[src/rtl/soft_error_monitor.sv]
// Soft-error monitor: counts corruption, unknown-TTC and DDR3-overflow events
// and promotes each to a sticky hard error once its count reaches a
// programmable threshold. A single comparator is shared via a 3-slot scan.
module soft_error_monitor #(
    parameter int unsigned CNT_WIDTH     = 32,
    parameter int unsigned DDR3_WARN_MIN = 1
) (
    input  logic                 clk,
    input  logic                 reset,
    input  logic                 monitor_en,
    input  logic                 clear,
    input  logic                 ev_data_corrupt,
    input  logic                 ev_unknown_ttc,
    input  logic                 ev_ddr3_overflow,
    input  logic [CNT_WIDTH-1:0] thres_data_corrupt,
    input  logic [CNT_WIDTH-1:0] thres_unknown_ttc,
    input  logic [CNT_WIDTH-1:0] thres_ddr3_overflow,
    output logic [CNT_WIDTH-1:0] cs_mismatch_count,
    output logic [CNT_WIDTH-1:0] unknown_cmd_count,
    output logic [CNT_WIDTH-1:0] ddr3_overflow_count,
    output logic                 error_data_corrupt,
    output logic                 error_unknown_ttc,
    output logic                 error_ddr3_overflow,
    output logic                 ddr3_overflow_warning,
    output logic [1:0]           scan_sel
);

    typedef enum logic [1:0] {
        S_CORRUPT = 2'd0,
        S_TTC     = 2'd1,
        S_DDR3    = 2'd2
    } scan_t;

    localparam logic [CNT_WIDTH-1:0] WARN_MIN = CNT_WIDTH'(DDR3_WARN_MIN);

    scan_t                state;
    logic [CNT_WIDTH-1:0] sel_cnt;
    logic [CNT_WIDTH-1:0] sel_thr;
    logic                 hit;

    function automatic logic [CNT_WIDTH-1:0] sat_inc(input logic [CNT_WIDTH-1:0] c,
                                                     input logic ev);
        return (ev && (c != '1)) ? c + CNT_WIDTH'(1) : c;
    endfunction

    // Round-robin scan slot; not affected by clear, illegal codes recover to S_CORRUPT
    always_ff @(posedge clk) begin
        if (reset) begin
            state <= S_CORRUPT;
        end else begin
            case (state)
                S_CORRUPT: state <= S_TTC;
                S_TTC:     state <= S_DDR3;
                S_DDR3:    state <= S_CORRUPT;
                default:   state <= S_CORRUPT;
            endcase
        end
    end

    assign scan_sel = state;

    // Route the scanned source's count and live threshold into the shared comparator
    always_comb begin
        sel_cnt = '0;
        sel_thr = '0;
        case (state)
            S_CORRUPT: begin
                sel_cnt = cs_mismatch_count;
                sel_thr = thres_data_corrupt;
            end
            S_TTC: begin
                sel_cnt = unknown_cmd_count;
                sel_thr = thres_unknown_ttc;
            end
            S_DDR3: begin
                sel_cnt = ddr3_overflow_count;
                sel_thr = thres_ddr3_overflow;
            end
            default: begin
                sel_cnt = '0;
                sel_thr = '0;
            end
        endcase
        hit = monitor_en && (sel_thr != '0) && (sel_cnt >= sel_thr);
    end

    // Saturating event counters; clear drops any coincident event
    always_ff @(posedge clk) begin
        if (reset || clear) begin
            cs_mismatch_count   <= '0;
            unknown_cmd_count   <= '0;
            ddr3_overflow_count <= '0;
        end else begin
            cs_mismatch_count   <= sat_inc(cs_mismatch_count, ev_data_corrupt);
            unknown_cmd_count   <= sat_inc(unknown_cmd_count, ev_unknown_ttc);
            ddr3_overflow_count <= sat_inc(ddr3_overflow_count, ev_ddr3_overflow);
        end
    end

    // Sticky hard-error flags, set only for the source in the current scan slot
    always_ff @(posedge clk) begin
        if (reset || clear) begin
            error_data_corrupt  <= 1'b0;
            error_unknown_ttc   <= 1'b0;
            error_ddr3_overflow <= 1'b0;
        end else if (hit) begin
            case (state)
                S_CORRUPT: error_data_corrupt  <= 1'b1;
                S_TTC:     error_unknown_ttc   <= 1'b1;
                S_DDR3:    error_ddr3_overflow <= 1'b1;
                default:   ;
            endcase
        end
    end

    // DDR3 warning tracks the registered count with one cycle of lag
    always_ff @(posedge clk) begin
        if (reset || clear) begin
            ddr3_overflow_warning <= 1'b0;
        end else begin
            ddr3_overflow_warning <= (ddr3_overflow_count >= WARN_MIN);
        end
    end

endmodule

[config.mk]
export PLATFORM = ihp-sg13g2
export DESIGN_NAME = soft_error_monitor
export DESIGN_NICKNAME = d
export VERILOG_FILES = /design/src/rtl/soft_error_monitor.sv
export SDC_FILE = /design/constraint.sdc
export NUM_CORES = 1
export LEC_CHECK = 0
export CORE_MARGIN = 20
export CORE_UTILIZATION = 63
export CTS_BUF_LIST = sg13g2_buf_4 sg13g2_buf_8 sg13g2_buf_16
export CTS_CLUSTER_SIZE = 5
export DETAILED_ROUTE_END_ITERATION = 6
export DONT_BUFFER_PORTS = 1
export GPL_ROUTABILITY_DRIVEN = 0
export MAX_ROUTING_LAYER = Metal4
export PLACE_DENSITY = 0.84
export SYNTH_ARGS = -nofsm -noshare
export SYNTH_HDL_FRONTEND = slang
export SYNTH_SLANG_ARGS = --single-unit
[constraint.sdc]
create_clock -name clk -period 3.4 [get_ports clk]
set_input_delay 1.02 -clock clk [delete_from_list [all_inputs] [get_ports clk]]
set_output_delay 1.02 -clock clk [all_outputs]
set_load 0.02 [all_outputs]
==> results.md, run 1 <==
* Status: finished, violations left
* Violated checks: fanout limit
* Worst hold stages at 2
* Reg clk slew, reported paths at around 0.03 ns
* Die area at roughly 34000 sq um
* CP required at about 3.6 ns
* Worst stage delay on the critical path at ~0.27 ns
* Synth top area share at 38.3%
* Yosys reg bits at ~100
* Starting DRT DRC Count at roughly 600
* Max-slew violations at 0
* Worst Reg-to-Reg Cells at 12
* Root buffer cell: buf_8
* Tap Cells at 0
* Post-layout util at between 70% and 80%
* CTS Buffer Depth at 2
* Count of input and output buffers at 0
* CTS sink count at between 100 and 150
* Setup CP Type: flip-flop to flip-flop
* Final Cycle Share at 67.9%
* Global-route usage over all layers at 17.0%
* Io pins at between 200 and 250
* Area occupied by multi-input gates at 7200 sq um
* Max IR drop VDD at roughly 4000 uV
* N_diodes at 0
* Global Route Metal3 Usage at ~18%
* CP max-delay cell: dfrbpq_1
* Post-layout nets at between 1000 and 1500
* Grt Metal2 use at ~32%
* P&R area growth vs syn at 9.45%
* Leak at ~430 nW
* Die W at between 150 and 200 um
* Critical path fanouts, max at 8
* Synth cell count leaders: 113 x nor2_1, 102 x dfrbpq_1, 72 x mux2_1, 56 x xnor2_1, 52 x a22oi_1
* Total gr overflow at 0
* Synthesized area at around 13000 sq um
* Dominant synthesized flop cell: dfrbpq_1
* First-pass GRT wire length at approximately 46 mm
* Critical Path Sink Type: flip-flop
* Dpl hpwl at approximately 25 mm
* Routed Antenna Nets at 0
* Metal4 usage at less than 1%
* Hold slack at around 0.38 ns
* RSZ-0062 raised after global routing: no
* Area leader, netlist: dfrbpq_1
* Setup total negative slack at 0 ns
* Clock Latency Late Sink at about 0.3 ns
* Post-synthesis average cell area at between 15 and 20 sq um
* Vert. Die Dim at roughly 180 um
* Top-count cell post-synth: nor2_1
* Sequential share of the synthesized area at roughly two fifths
* Core Region at between 20000 and 25000 sq um
* Final Hold Fails at 0
* CTS tree: built
* Drt total wl at between 30 and 40 mm
* Largest net degree at the start of global routing at 17
* Critical path buffers and inverters at 3
* Setup Skew at around 0.0052 ns
* WL per Instance at around 33 um
* Inserted Clock Buffers at 17
* Starting Density at about two thirds
* Fraction of layout cells with a size suffix above 1 at 3.88%
* Number of H-tree levels at 4
* Cts hold-fix bufs at 0
* Synth warnings at 1
* Storage cell area at 5000 sq um
* CP Launch Type: flip-flop
* DRC at 0
* Vias in the first global route at around 6100
* Flop2flop setup slack at 1.09 ns
* Crit path top cell by count: buf_1
* Pre-CTS setup slack at 1.08 ns
* Total number of vias at approximately 6300
* Row cnt at 37
* Worst hold path type: flip-flop to flip-flop
* Worst path depth at 12
* GRT busiest layer: Metal2
* Fill cell count at approximately 960
* F_max at roughly 430 MHz
* Initial antenna violation count at 0
* Post-CTS setup buffer count at 0
* Max_cap viols at 0
* Worst-path cell chain: buf_1, buf_1, buf_1, mux2_1, mux2_1, nor2_1, a221oi_1, and3_1, a221oi_1, o21ai_1, and4_1, o21ai_1
* Tmin final at ~2.3 ns
* CP delay by family, top: buffers and inverters
* Unique masters post-synth at 36
* Vias per cell at between 6 and 7
* Relative slew slack at between 80% and 90%
* Power density cells at 207 nW/um^2
* Max-fanout violation count at 1
* Setup violations, final at 0
* Synth top area cells: dfrbpq_1 38%, mux2_1 10%, nor2_1 6.3%, xnor2_1 6.2%, xor2_1 4.9%
* CTS resizes at 0
* Slew @ Worst Pin at approximately 0.37 ns
* Crit path DAT at 2.48 ns
* First-pass DRT Iterations at 5
* Final setup margin at approximately 1.1 ns
* Gate Count Post-Synth at 838
[tightest hold or removal path, cell delays in order (launching register included)]
cell	delay (ns)
dfrbpq_1	0.24
nand2_1	0.06
o21ai_1	0.04
[worst paths after layout]
| check | end | start |
|---|---|---|
| hold / removal | error_ddr3_overflow$_SDFFE_PP0P_ | error_ddr3_overflow$_SDFFE_PP0P_ |
| setup reg to reg | error_unknown_ttc$_SDFFE_PP0P_ | scan_sel[0]$_SDFF_PP0_ |
| hold reg to reg | error_ddr3_overflow$_SDFFE_PP0P_ | error_ddr3_overflow$_SDFFE_PP0P_ |
| setup / recovery | error_unknown_ttc$_SDFFE_PP0P_ | scan_sel[0]$_SDFF_PP0_ |
[registers in the layout, indices dropped and copies added, names as in the netlist]
name,flops
cs_mismatch_count,32
ddr3_overflow_count,32
unknown_cmd_count,32
scan_sel,2
ddr3_overflow_warning,1
error_data_corrupt,1
error_ddr3_overflow,1
error_unknown_ttc,1
[through the flow]
stage	total power, mW	instances	cell area, sq um
floorplan	1.84	939	13800
global placement	1.87	927	13500
detailed placement	1.88	927	13500
CTS	2.96	954	14300
global route	3.03	954	14300
finish	2.96	954	14300
[where the power goes]
part | switching (mW) | internal (mW) | total (mW)
sequential | 0.00649 | 1.63 | 1.64
combinational | 0.137 | 0.0950 | 0.232
clock | 0.374 | 0.713 | 1.09
total | 0.517 | 2.44 | 2.96
[layer usage]
| layer | routed length, um | vias to the layer above |
|---|---|---|
| Metal4 | 2170 | 0 |
| Metal1 | - | 3115 |
| Metal2 | 16100 | 2900 |
| Metal3 | 13000 | 317 |
| Metal5 | 0 | - |
[layout make-up]
cell class | count | area share, %
inverter | 31 | 1.18
clock inverter | 10 | 0.381
multi-input combinational | 643 | 50.5
clock buffer | 17 | 5.25
sequential | 102 | 35.0
tie | 102 | 5.19
timing repair buffer | 49 | 2.49
[cell usage in the layout (no fill, tap or decap), types with 21 or more instances in the layout]
master / Yosys / layout
buf_1: 24 / 49
nor2_1: 113 / 113
a22oi_1: 52 / 52
nor2b_1: 23 / 23
a21oi_1: 21 / 21
mux2_1: 72 / 72
o21ai_1: 30 / 30
nand2_1: 51 / 51
dfrbpq_1: 102 / 102
tiehi: 1 / 102
inv_1: 31 / 41
nand4_1: 31 / 31
xor2_1: 44 / 44
nand3_1: 24 / 24
xnor2_1: 56 / 56
[cells by family after synthesis]
logic type	after synthesis	synth area share [%]
other	1	0.0557
muxes	72	10.0
and+or+nand+nor	354	24.7
DFF	102	38.3
buffers and inverters	92	6.36
AOI/OAI and AO/OA	117	9.38
xor gates and xnor gates	100	11.1
(Power assumes the default switching activity.)
==> inputs of run 2 (changes only) <==
--- a/config.mk
+++ b/config.mk
@@ -5,6 +5,7 @@
 export SDC_FILE = /design/constraint.sdc
 export NUM_CORES = 1
 export LEC_CHECK = 0
+export ABC_AREA = 1
 export CORE_MARGIN = 20
 export CORE_UTILIZATION = 63
 export CTS_BUF_LIST = sg13g2_buf_4 sg13g2_buf_8 sg13g2_buf_16
==> constraint.sdc (replaced) <==
create_clock -name clk -period 2.4 [get_ports clk]
set_input_delay 0.72 -clock clk [delete_from_list [all_inputs] [get_ports clk]]
set_output_delay 0.72 -clock clk [all_outputs]
set_load 0.02 [all_outputs]
==> run 2 against run 1 <==
  * Sequential cell count stayed put
  * Critical endpoint is now unknown_cmd_count[28]$_SDFFE_PP0P_
  * Wire length is 34% higher
  * Cell count is 40% higher
  * Maximum frequency is 13% lower
  * The flow finishes with violations (fanout limit, setup timing)
==> results.md, run 2 <==
* P&R area growth vs syn at 24.7%
* Synth top area share at 37.0% (-1.3 points)
* Setup CP Type: flip-flop to flip-flop
* Status: finished, violations left
* CP required at 2.58 ns (-0.99 ns)
* Io pins at 205 (unchanged)
* Critical Path Sink Type: flip-flop
* Setup violations, final at 90 (+90)
* Top Registers: cs_mismatch_count (32), ddr3_overflow_count (32), unknown_cmd_count (32)
* Starting Density at 64.4% (-0.51 points)
* Dominant synthesized flop cell: dfrbpq_1
* Core Region at 21000 sq um (+4.4%)
* Reg clk slew, reported paths at 0.03 ns (about the same)
* CP Launch Type: flip-flop
* Clock Latency Late Sink at 0.30 ns (about the same)
* Dpl hpwl at 29.3 mm (+15%)
* Max_cap viols at 0 (unchanged)
* Critical path fanouts, max at 8 (unchanged)
* Final setup margin at -0.241 ns (-1.33 ns)
* Total gr overflow at 0 (unchanged)
* Starting DRT DRC Count at 868 (+48%)
* Fraction of layout cells with a size suffix above 1 at 14.6% (+11 points)
* CTS sink count at 102 (unchanged)
* F_max at 379 MHz (-13%)
* Max-slew violations at 0 (unchanged)
* Total number of vias at 8972 (+42%)
* Final Hold Fails at 0 (unchanged)
* Relative slew slack at 86.8% (+1.4 points)
* Worst hold path type: flip-flop to flip-flop
* Final Cycle Share at 110% (+42 points)
* Hold Startpoint: scan_sel[1]$_SDFF_PP0_
* Inserted Clock Buffers at 17 (unchanged)
* Most frequent cells in the layout: 165 x nand2_1, 164 x buf_1, 146 x inv_1, 104 x nor2_1, 102 x tiehi
* Violated checks: fanout limit, setup timing
* Synth top area cells: dfrbpq_1 37%, nand2_1 11%, nor2_1 6.5%, inv_1 5.5%, a21oi_1 5.3%
* Root buffer cell: buf_8
* Count of input and output buffers at 0 (unchanged)
* Row cnt at 38 (+2.7%)
* RSZ-0062 raised after global routing: yes
* Die W at 186 um (+1.4%)
* Tmin final at 2.64 ns (+0.333 ns)
* Overall power at 4.26 mW (+44%)
* Leak at 382 nW (-11%)
* First-pass GRT wire length at 52.4 mm (+14%)
* Yosys reg bits at 102 (unchanged)
* Crit path DAT at 2.82 ns (+0.34 ns)
* DRC at 0 (unchanged)
* Synthesized area at 13500 sq um (+3.6%)
* Initial antenna violation count at 0 (unchanged)
* Power density cells at 253 nW/um^2 (+22%)
* Vias in the first global route at 7306 (+20%)
* CTS tree: built
* Routed Antenna Nets at 0 (unchanged)
* Max IR drop VDD at 6060 uV (+48%)
* Vias per cell at 6.70 (+0.88%)
* Setup total negative slack at -10.67 ns (-10.67 ns)
* Worst reg2reg startpoint: unknown_cmd_count[1]$_SDFFE_PP0P_
* Area leader, netlist: dfrbpq_1
* Vert. Die Dim at 186 um (+1.4%)
* Global-route usage over all layers at 18.8% (+1.7 points)
* Unique masters post-synth at 34 (-5.6%)
* Number of H-tree levels at 4 (unchanged)
* Sequential share of the synthesized area at 37.0% (-1.3 points)
* Tap Cells at 0 (unchanged)
* Largest net degree at the start of global routing at 22 (+5)
* First-pass DRT Iterations at 5 (unchanged)
* Top-count cell post-synth: nand2_1
* Gate Count Post-Synth at 1070 (+28%)
* CP startpoint: unknown_cmd_count[1]$_SDFFE_PP0P_
* Setup Skew at 0.00683 ns (+0.00160 ns)
* N_diodes at 0 (unchanged)
* Max-fanout violation count at 1 (unchanged)
* Drt total wl at 41.7 mm (+34%)
* Slew @ Worst Pin at 0.332 ns (-0.0360 ns)
* Post-synthesis average cell area at 12.6 sq um (-19%)
* Die area at 34800 sq um (+2.8%)
* WL per Instance at 31.1 um (-4.9%)
* Commonest non-fill, non-tap cell in the layout: nand2_1
* Synth warnings at 1 (unchanged)
* Synth cell count leaders: 204 x nand2_1, 136 x inv_1, 121 x nor2_1, 102 x dfrbpq_1, 79 x a21oi_1
* Post-layout nets at 1435 (+37%)
* CTS Buffer Depth at 2 (unchanged)
==> run 2: worst max-delay path, stage by stage (launching register included) <==
cell and delay, ns:
dfrbpq_2 0.20, nand2_2 0.07, nor2b_2 0.09, nand2_2 0.09, nor2b_2 0.09, nand4_1 0.19, nor3_2 0.14, nand4_1 0.17
nor3_2 0.16, nand4_1 0.17, nor3_2 0.20, nand3_1 0.19, nor2_2 0.13, nand3_1 0.14, nand2_2 0.09, buf_16 0.12
buf_16 0.08, nor2b_2 0.04, inv_1 0.04, nand2_1 0.06, nor2b_1 0.06
==> run 2: area by class of cell <==
cell class / count / area [sq um]
clock buffer: 17 / 749
clock inverter: 10 / 54.4
fill: 768 / 4110
inverter: 138 / 786
multi-input combinational: 770 / 7480
sequential: 102 / 5010
tie: 102 / 740
timing repair buffer: 201 / 2030
==> run 2: per-stage QoR <==
step | util [%] | worst slack, ns | std cells | hold slack, ns | cell area, sq um
after floorplan | - | 0.175 | 1171 | 0.334 | 14200
final | 80.4 | -0.241 | 1340 | 0.336 | 16800
after global placement | 69.1 | 0.000191 | 1230 | 0.340 | 14500
after global routing | 80.4 | -0.399 | 1340 | 0.347 | 16800
after detailed placement | 69.1 | -0.0835 | 1230 | 0.349 | 14500
after CTS | 73.3 | -0.0333 | 1265 | 0.355 | 15400
==> run 2: report_power, final <==
group,switching (mW),internal (mW)
clock network,0.546,1.01
registers,0.00700,2.31
logic,0.251,0.137
==> run 2: cells by family (layout without fill, tap and decap cells) <==
| group | after synthesis | in the layout | share of synthesized area, % |
|---|---|---|---|
| DFF | 102 | 102 | 37.0 |
| AOI/OAI and AO/OA | 180 | 180 | 14.1 |
| and+or+nand+nor | 566 | 566 | 35.9 |
| other | 1 | 102 | 0.0537 |
| xor gates and xnor gates | 24 | 24 | 2.58 |
| buffers and inverters | 197 | 366 | 10.4 |
==> run 2: path summary, 6_finish.rpt <==
| path | to | slack, ns | cells after the start |
|---|---|---|---|
| max | unknown_cmd_count[28]$_SDFFE_PP0P_ | -0.24 | 20 |
| min | scan_sel[1]$_SDFF_PP0_ | 0.34 | 1 |
| max reg2reg | unknown_cmd_count[28]$_SDFFE_PP0P_ | -0.24 | 20 |
| min reg2reg | scan_sel[1]$_SDFF_PP0_ | 0.34 | 1 |
==> run 2: metal layers <==
layer | track usage [%] | share of wire, % | wire (um)
Metal3 | 21.6 | 44 | 18300
Metal4 | 0.980 | 11 | 4650
Metal5 | - | 0 | 0
Metal2 | 32.9 | 45 | 18700
==> run 2: timing repair <==
action / 4_1_cts / 5_1_grt
endpoints found under the setup margin: 48 / 99
hold buffers: 0 / 0
setup buffers: 8 / 83
gates cloned: 0 / 0
pin swaps: 6 / 57
gates resized for setup: 5 / 159
==> inputs of run 3 (changes only) <==
--- a/config.mk
+++ b/config.mk
@@ -5,7 +5,7 @@
 export SDC_FILE = /design/constraint.sdc
 export NUM_CORES = 1
 export LEC_CHECK = 0
-export ABC_AREA = 1
+export ABC_AREA = 0
 export CORE_MARGIN = 20
 export CORE_UTILIZATION = 63
 export CTS_BUF_LIST = sg13g2_buf_4 sg13g2_buf_8 sg13g2_buf_16
==> run 3 against run 2 <==
  * The flow finishes with violations (fanout limit)
  * Count of clock-buffer cells in the layout unchanged
  * Non-clock buffer count shrank 140
  * Maximum frequency up 26%
  * Die area is 2.7% lower
  * First-iteration DRC count is 47% lower
  * Hold slack better by 0.049 ns
  * Register-to-register slack better by 0.55 ns
  * Sequential share of layout area increased by 5.0 points
  * Power down 1.8%
  * Sequential power hardly changed
  * Clock skew down 0.0019 ns
==> results.md, run 3 (synthesized netlist as in run 1, its figures left out) <==
* Status: finished, violations left
* Violated checks: fanout limit
* DRC at 0 (unchanged)
* CP required at 2.57 ns (about the same)
* Setup total negative slack at 0 ns (+10.67 ns)
* Vert. Die Dim at 184 um (-1.4%)
* CTS Buffer Depth at 2 (unchanged)
* Root buffer cell: buf_8
* Slew @ Worst Pin at 0.356 ns (+0.0237 ns)
* N_diodes at 0 (unchanged)
* Max-fanout violation count at 1 (unchanged)
* Starting DRT DRC Count at 459 (-47%)
* Total gr overflow at 0 (unchanged)
* Row cnt at 37 (-2.6%)
* Inserted Clock Buffers at 17 (unchanged)
* DP Cell Count at 939 (-24%)
* Die area at 33800 sq um (-2.7%)
* Final Hold Fails at 0 (unchanged)
* Top Registers: cs_mismatch_count (32), ddr3_overflow_count (32), unknown_cmd_count (32)
* Worst hold path type: flip-flop to flip-flop
* Relative slew slack at 85.8% (-0.94 points)
* Crit path DAT at 2.26 ns (-0.56 ns)
* CTS tree: built
* Worst hold endpoint: error_ddr3_overflow$_SDFFE_PP0P_
* Final cell count without fillers at 966 (-28%)
* Reg clk slew, reported paths at 0.03 ns (about the same)
* F_max at 478 MHz (+26%)
* Flop2flop setup slack at 0.31 ns (+0.55 ns)
* Power density cells at 291 nW/um^2 (+15%)
* WL per Instance at 32.7 um (+4.9%)
* Tmin final at 2.09 ns (-0.547 ns)
* Commonest non-fill, non-tap cell in the layout: nor2_1
* Cts hold-fix bufs at 0 (unchanged)
* Core Region at 20100 sq um (-4.2%)
* Reg-to-reg endpoint: error_data_corrupt$_SDFFE_PP0P_
* Io pins at 205 (unchanged)
* Number of H-tree levels at 4 (unchanged)
* Largest net degree at the start of global routing at 17 (-23%)
* Clock power frac at 36.6% (about the same)
* Critical path fanouts, max at 8 (unchanged)
* Combinational power share at 8.1% (-1.0 points)
* Setup Skew at 0.00489 ns (-0.00194 ns)
* Worst hold stages at 2 (+1)
* First-pass DRT Iterations at 5 (unchanged)
* Int Power at 3.46 mW (about the same)
* Critical Path Sink Type: flip-flop
* Count of input and output buffers at 0 (unchanged)
* Routed Antenna Nets at 0 (unchanged)
* First-pass GRT wire length at 46.2 mm (-12%)
* NetSw at 726 uW (-9.6%)
* CTS sink count at 102 (unchanged)
* Post-CTS setup buffer count at 0 (-8)
* Fraction of layout cells with a size suffix above 1 at 4.76% (-9.8 points)
* Starting Density at 65.0% (+0.51 points)
* Worst Reg-to-Reg Cells at 10 (-50%)
* Global-route usage over all layers at 17.2% (-1.6 points)
* CTS resizes at 0 (-5)
* Post-layout util at 71.7% (-8.6 points)
* Setup CP Type: flip-flop to flip-flop
* CP Launch Type: flip-flop
* Worst reg2reg startpoint: scan_sel[0]$_SDFF_PP0_
* Drt total wl at 31.5 mm (-24%)
* Sequential power share at 55.3% (+0.9 points)
* Die W at 184 um (-1.4%)
* Leak at 424 nW (+11%)
* Tap Cells at 0 (unchanged)
* Total number of vias at 6297 (-30%)
* P&R area growth vs syn at 10.4%
* Initial antenna violation count at 0 (unchanged)
* Most frequent cells in the layout: 113 x nor2_1, 102 x dfrbpq_1, 102 x tiehi, 72 x mux2_1, 56 x xnor2_1
* Hold Startpoint: error_ddr3_overflow$_SDFFE_PP0P_
* Post-layout nets at 1061 (-26%)
* RSZ-0062 raised after global routing: no
* Max-slew violations at 0 (unchanged)
* Vias in the first global route at 6085 (-17%)
* Clock Latency Late Sink at 0.30 ns (about the same)
* Setup violations, final at 0 (-100%)
* Switching share of power at 17.3% (-1.5 points)
* Dpl hpwl at 25.6 mm (-12%)
* Hold slack at 0.385 ns (+0.0494 ns)
* Vias per cell at 6.52 (-2.6%)
* Final Cycle Share at 87.2% (-23 points)
* Max_cap viols at 0 (unchanged)
* Max IR drop VDD at 12100 uV (+99%)
## run 3: cell types whose count changed in the layout (fill, tap and decap cells not counted), sizes merged, moves of 39 or more
cell,change
xor2,+39
a21oi,-63
nand2,-168
inv,-107
buf,-140
mux2,+72
## run 3: final cells by class
class	count	area, sq um
fill	946	5670
multi-input combinational	643	7200
sequential	102	5000
clock buffer	17	749
tie	102	740
inverter	31	169
timing repair buffer	61	484
clock inverter	10	54.4
## run 3: metrics by stage
stage	power [mW]	setup slack (ns)	cell area, sq um
3_5_place_dp	2.67	0.366	13600
2_1_floorplan	2.61	0.536	13800
5_1_grt	4.28	0.183	14400
4_1_cts	4.19	0.322	14400
3_3_place_gp	2.66	0.388	13600
6_report	4.19	0.306	14400
## run 3: critical path, stage by stage (launching register included)
cell	delay, ns
dfrbpq_1	0.31
buf_8	0.15
buf_1	0.19
mux2_1	0.20
a22oi_1	0.17
xnor2_1	0.14
nand4_1	0.21
nor4_2	0.22
nand4_1	0.16
and4_1	0.13
o21ai_1	0.08
## run 3: worst max-delay path by stage
stage	start	endpoint	slack [ns]	cells after the start
after global routing	scan_sel[1]$_SDFF_PP0_	error_data_corrupt$_SDFFE_PP0P_	0.18	12
after floorplan	thres_unknown_ttc[30]	error_unknown_ttc$_SDFFE_PP0P_	0.54	9
final	scan_sel[0]$_SDFF_PP0_	error_data_corrupt$_SDFFE_PP0P_	0.31	10
after global placement	thres_data_corrupt[31]	error_unknown_ttc$_SDFFE_PP0P_	0.39	8
after detailed placement	thres_data_corrupt[31]	error_data_corrupt$_SDFFE_PP0P_	0.37	8
after CTS	scan_sel[0]$_SDFF_PP0_	error_data_corrupt$_SDFFE_PP0P_	0.32	10
## run 3: routing by layer
| metal | vias up | global-route usage (%) | wire length [um] |
|---|---|---|---|
| Metal4 | 0 | 0.685 | 1730 |
| Metal2 | 2904 | 32.3 | 16600 |
| Metal3 | 258 | 18.2 | 13200 |
| Metal1 | 3135 | - | - |
| Metal5 | - | - | 0 |
## run 3: power groups by stage
stage | Sequential, mW | Combinational (mW) | Clock, mW
after CTS | 2.32 | 0.330 | 1.54
after floorplan | 2.34 | 0.273 | 0
after detailed placement | 2.34 | 0.328 | 0
final | 2.32 | 0.341 | 1.53
after global placement | 2.34 | 0.326 | 0
after global routing | 2.32 | 0.367 | 1.60
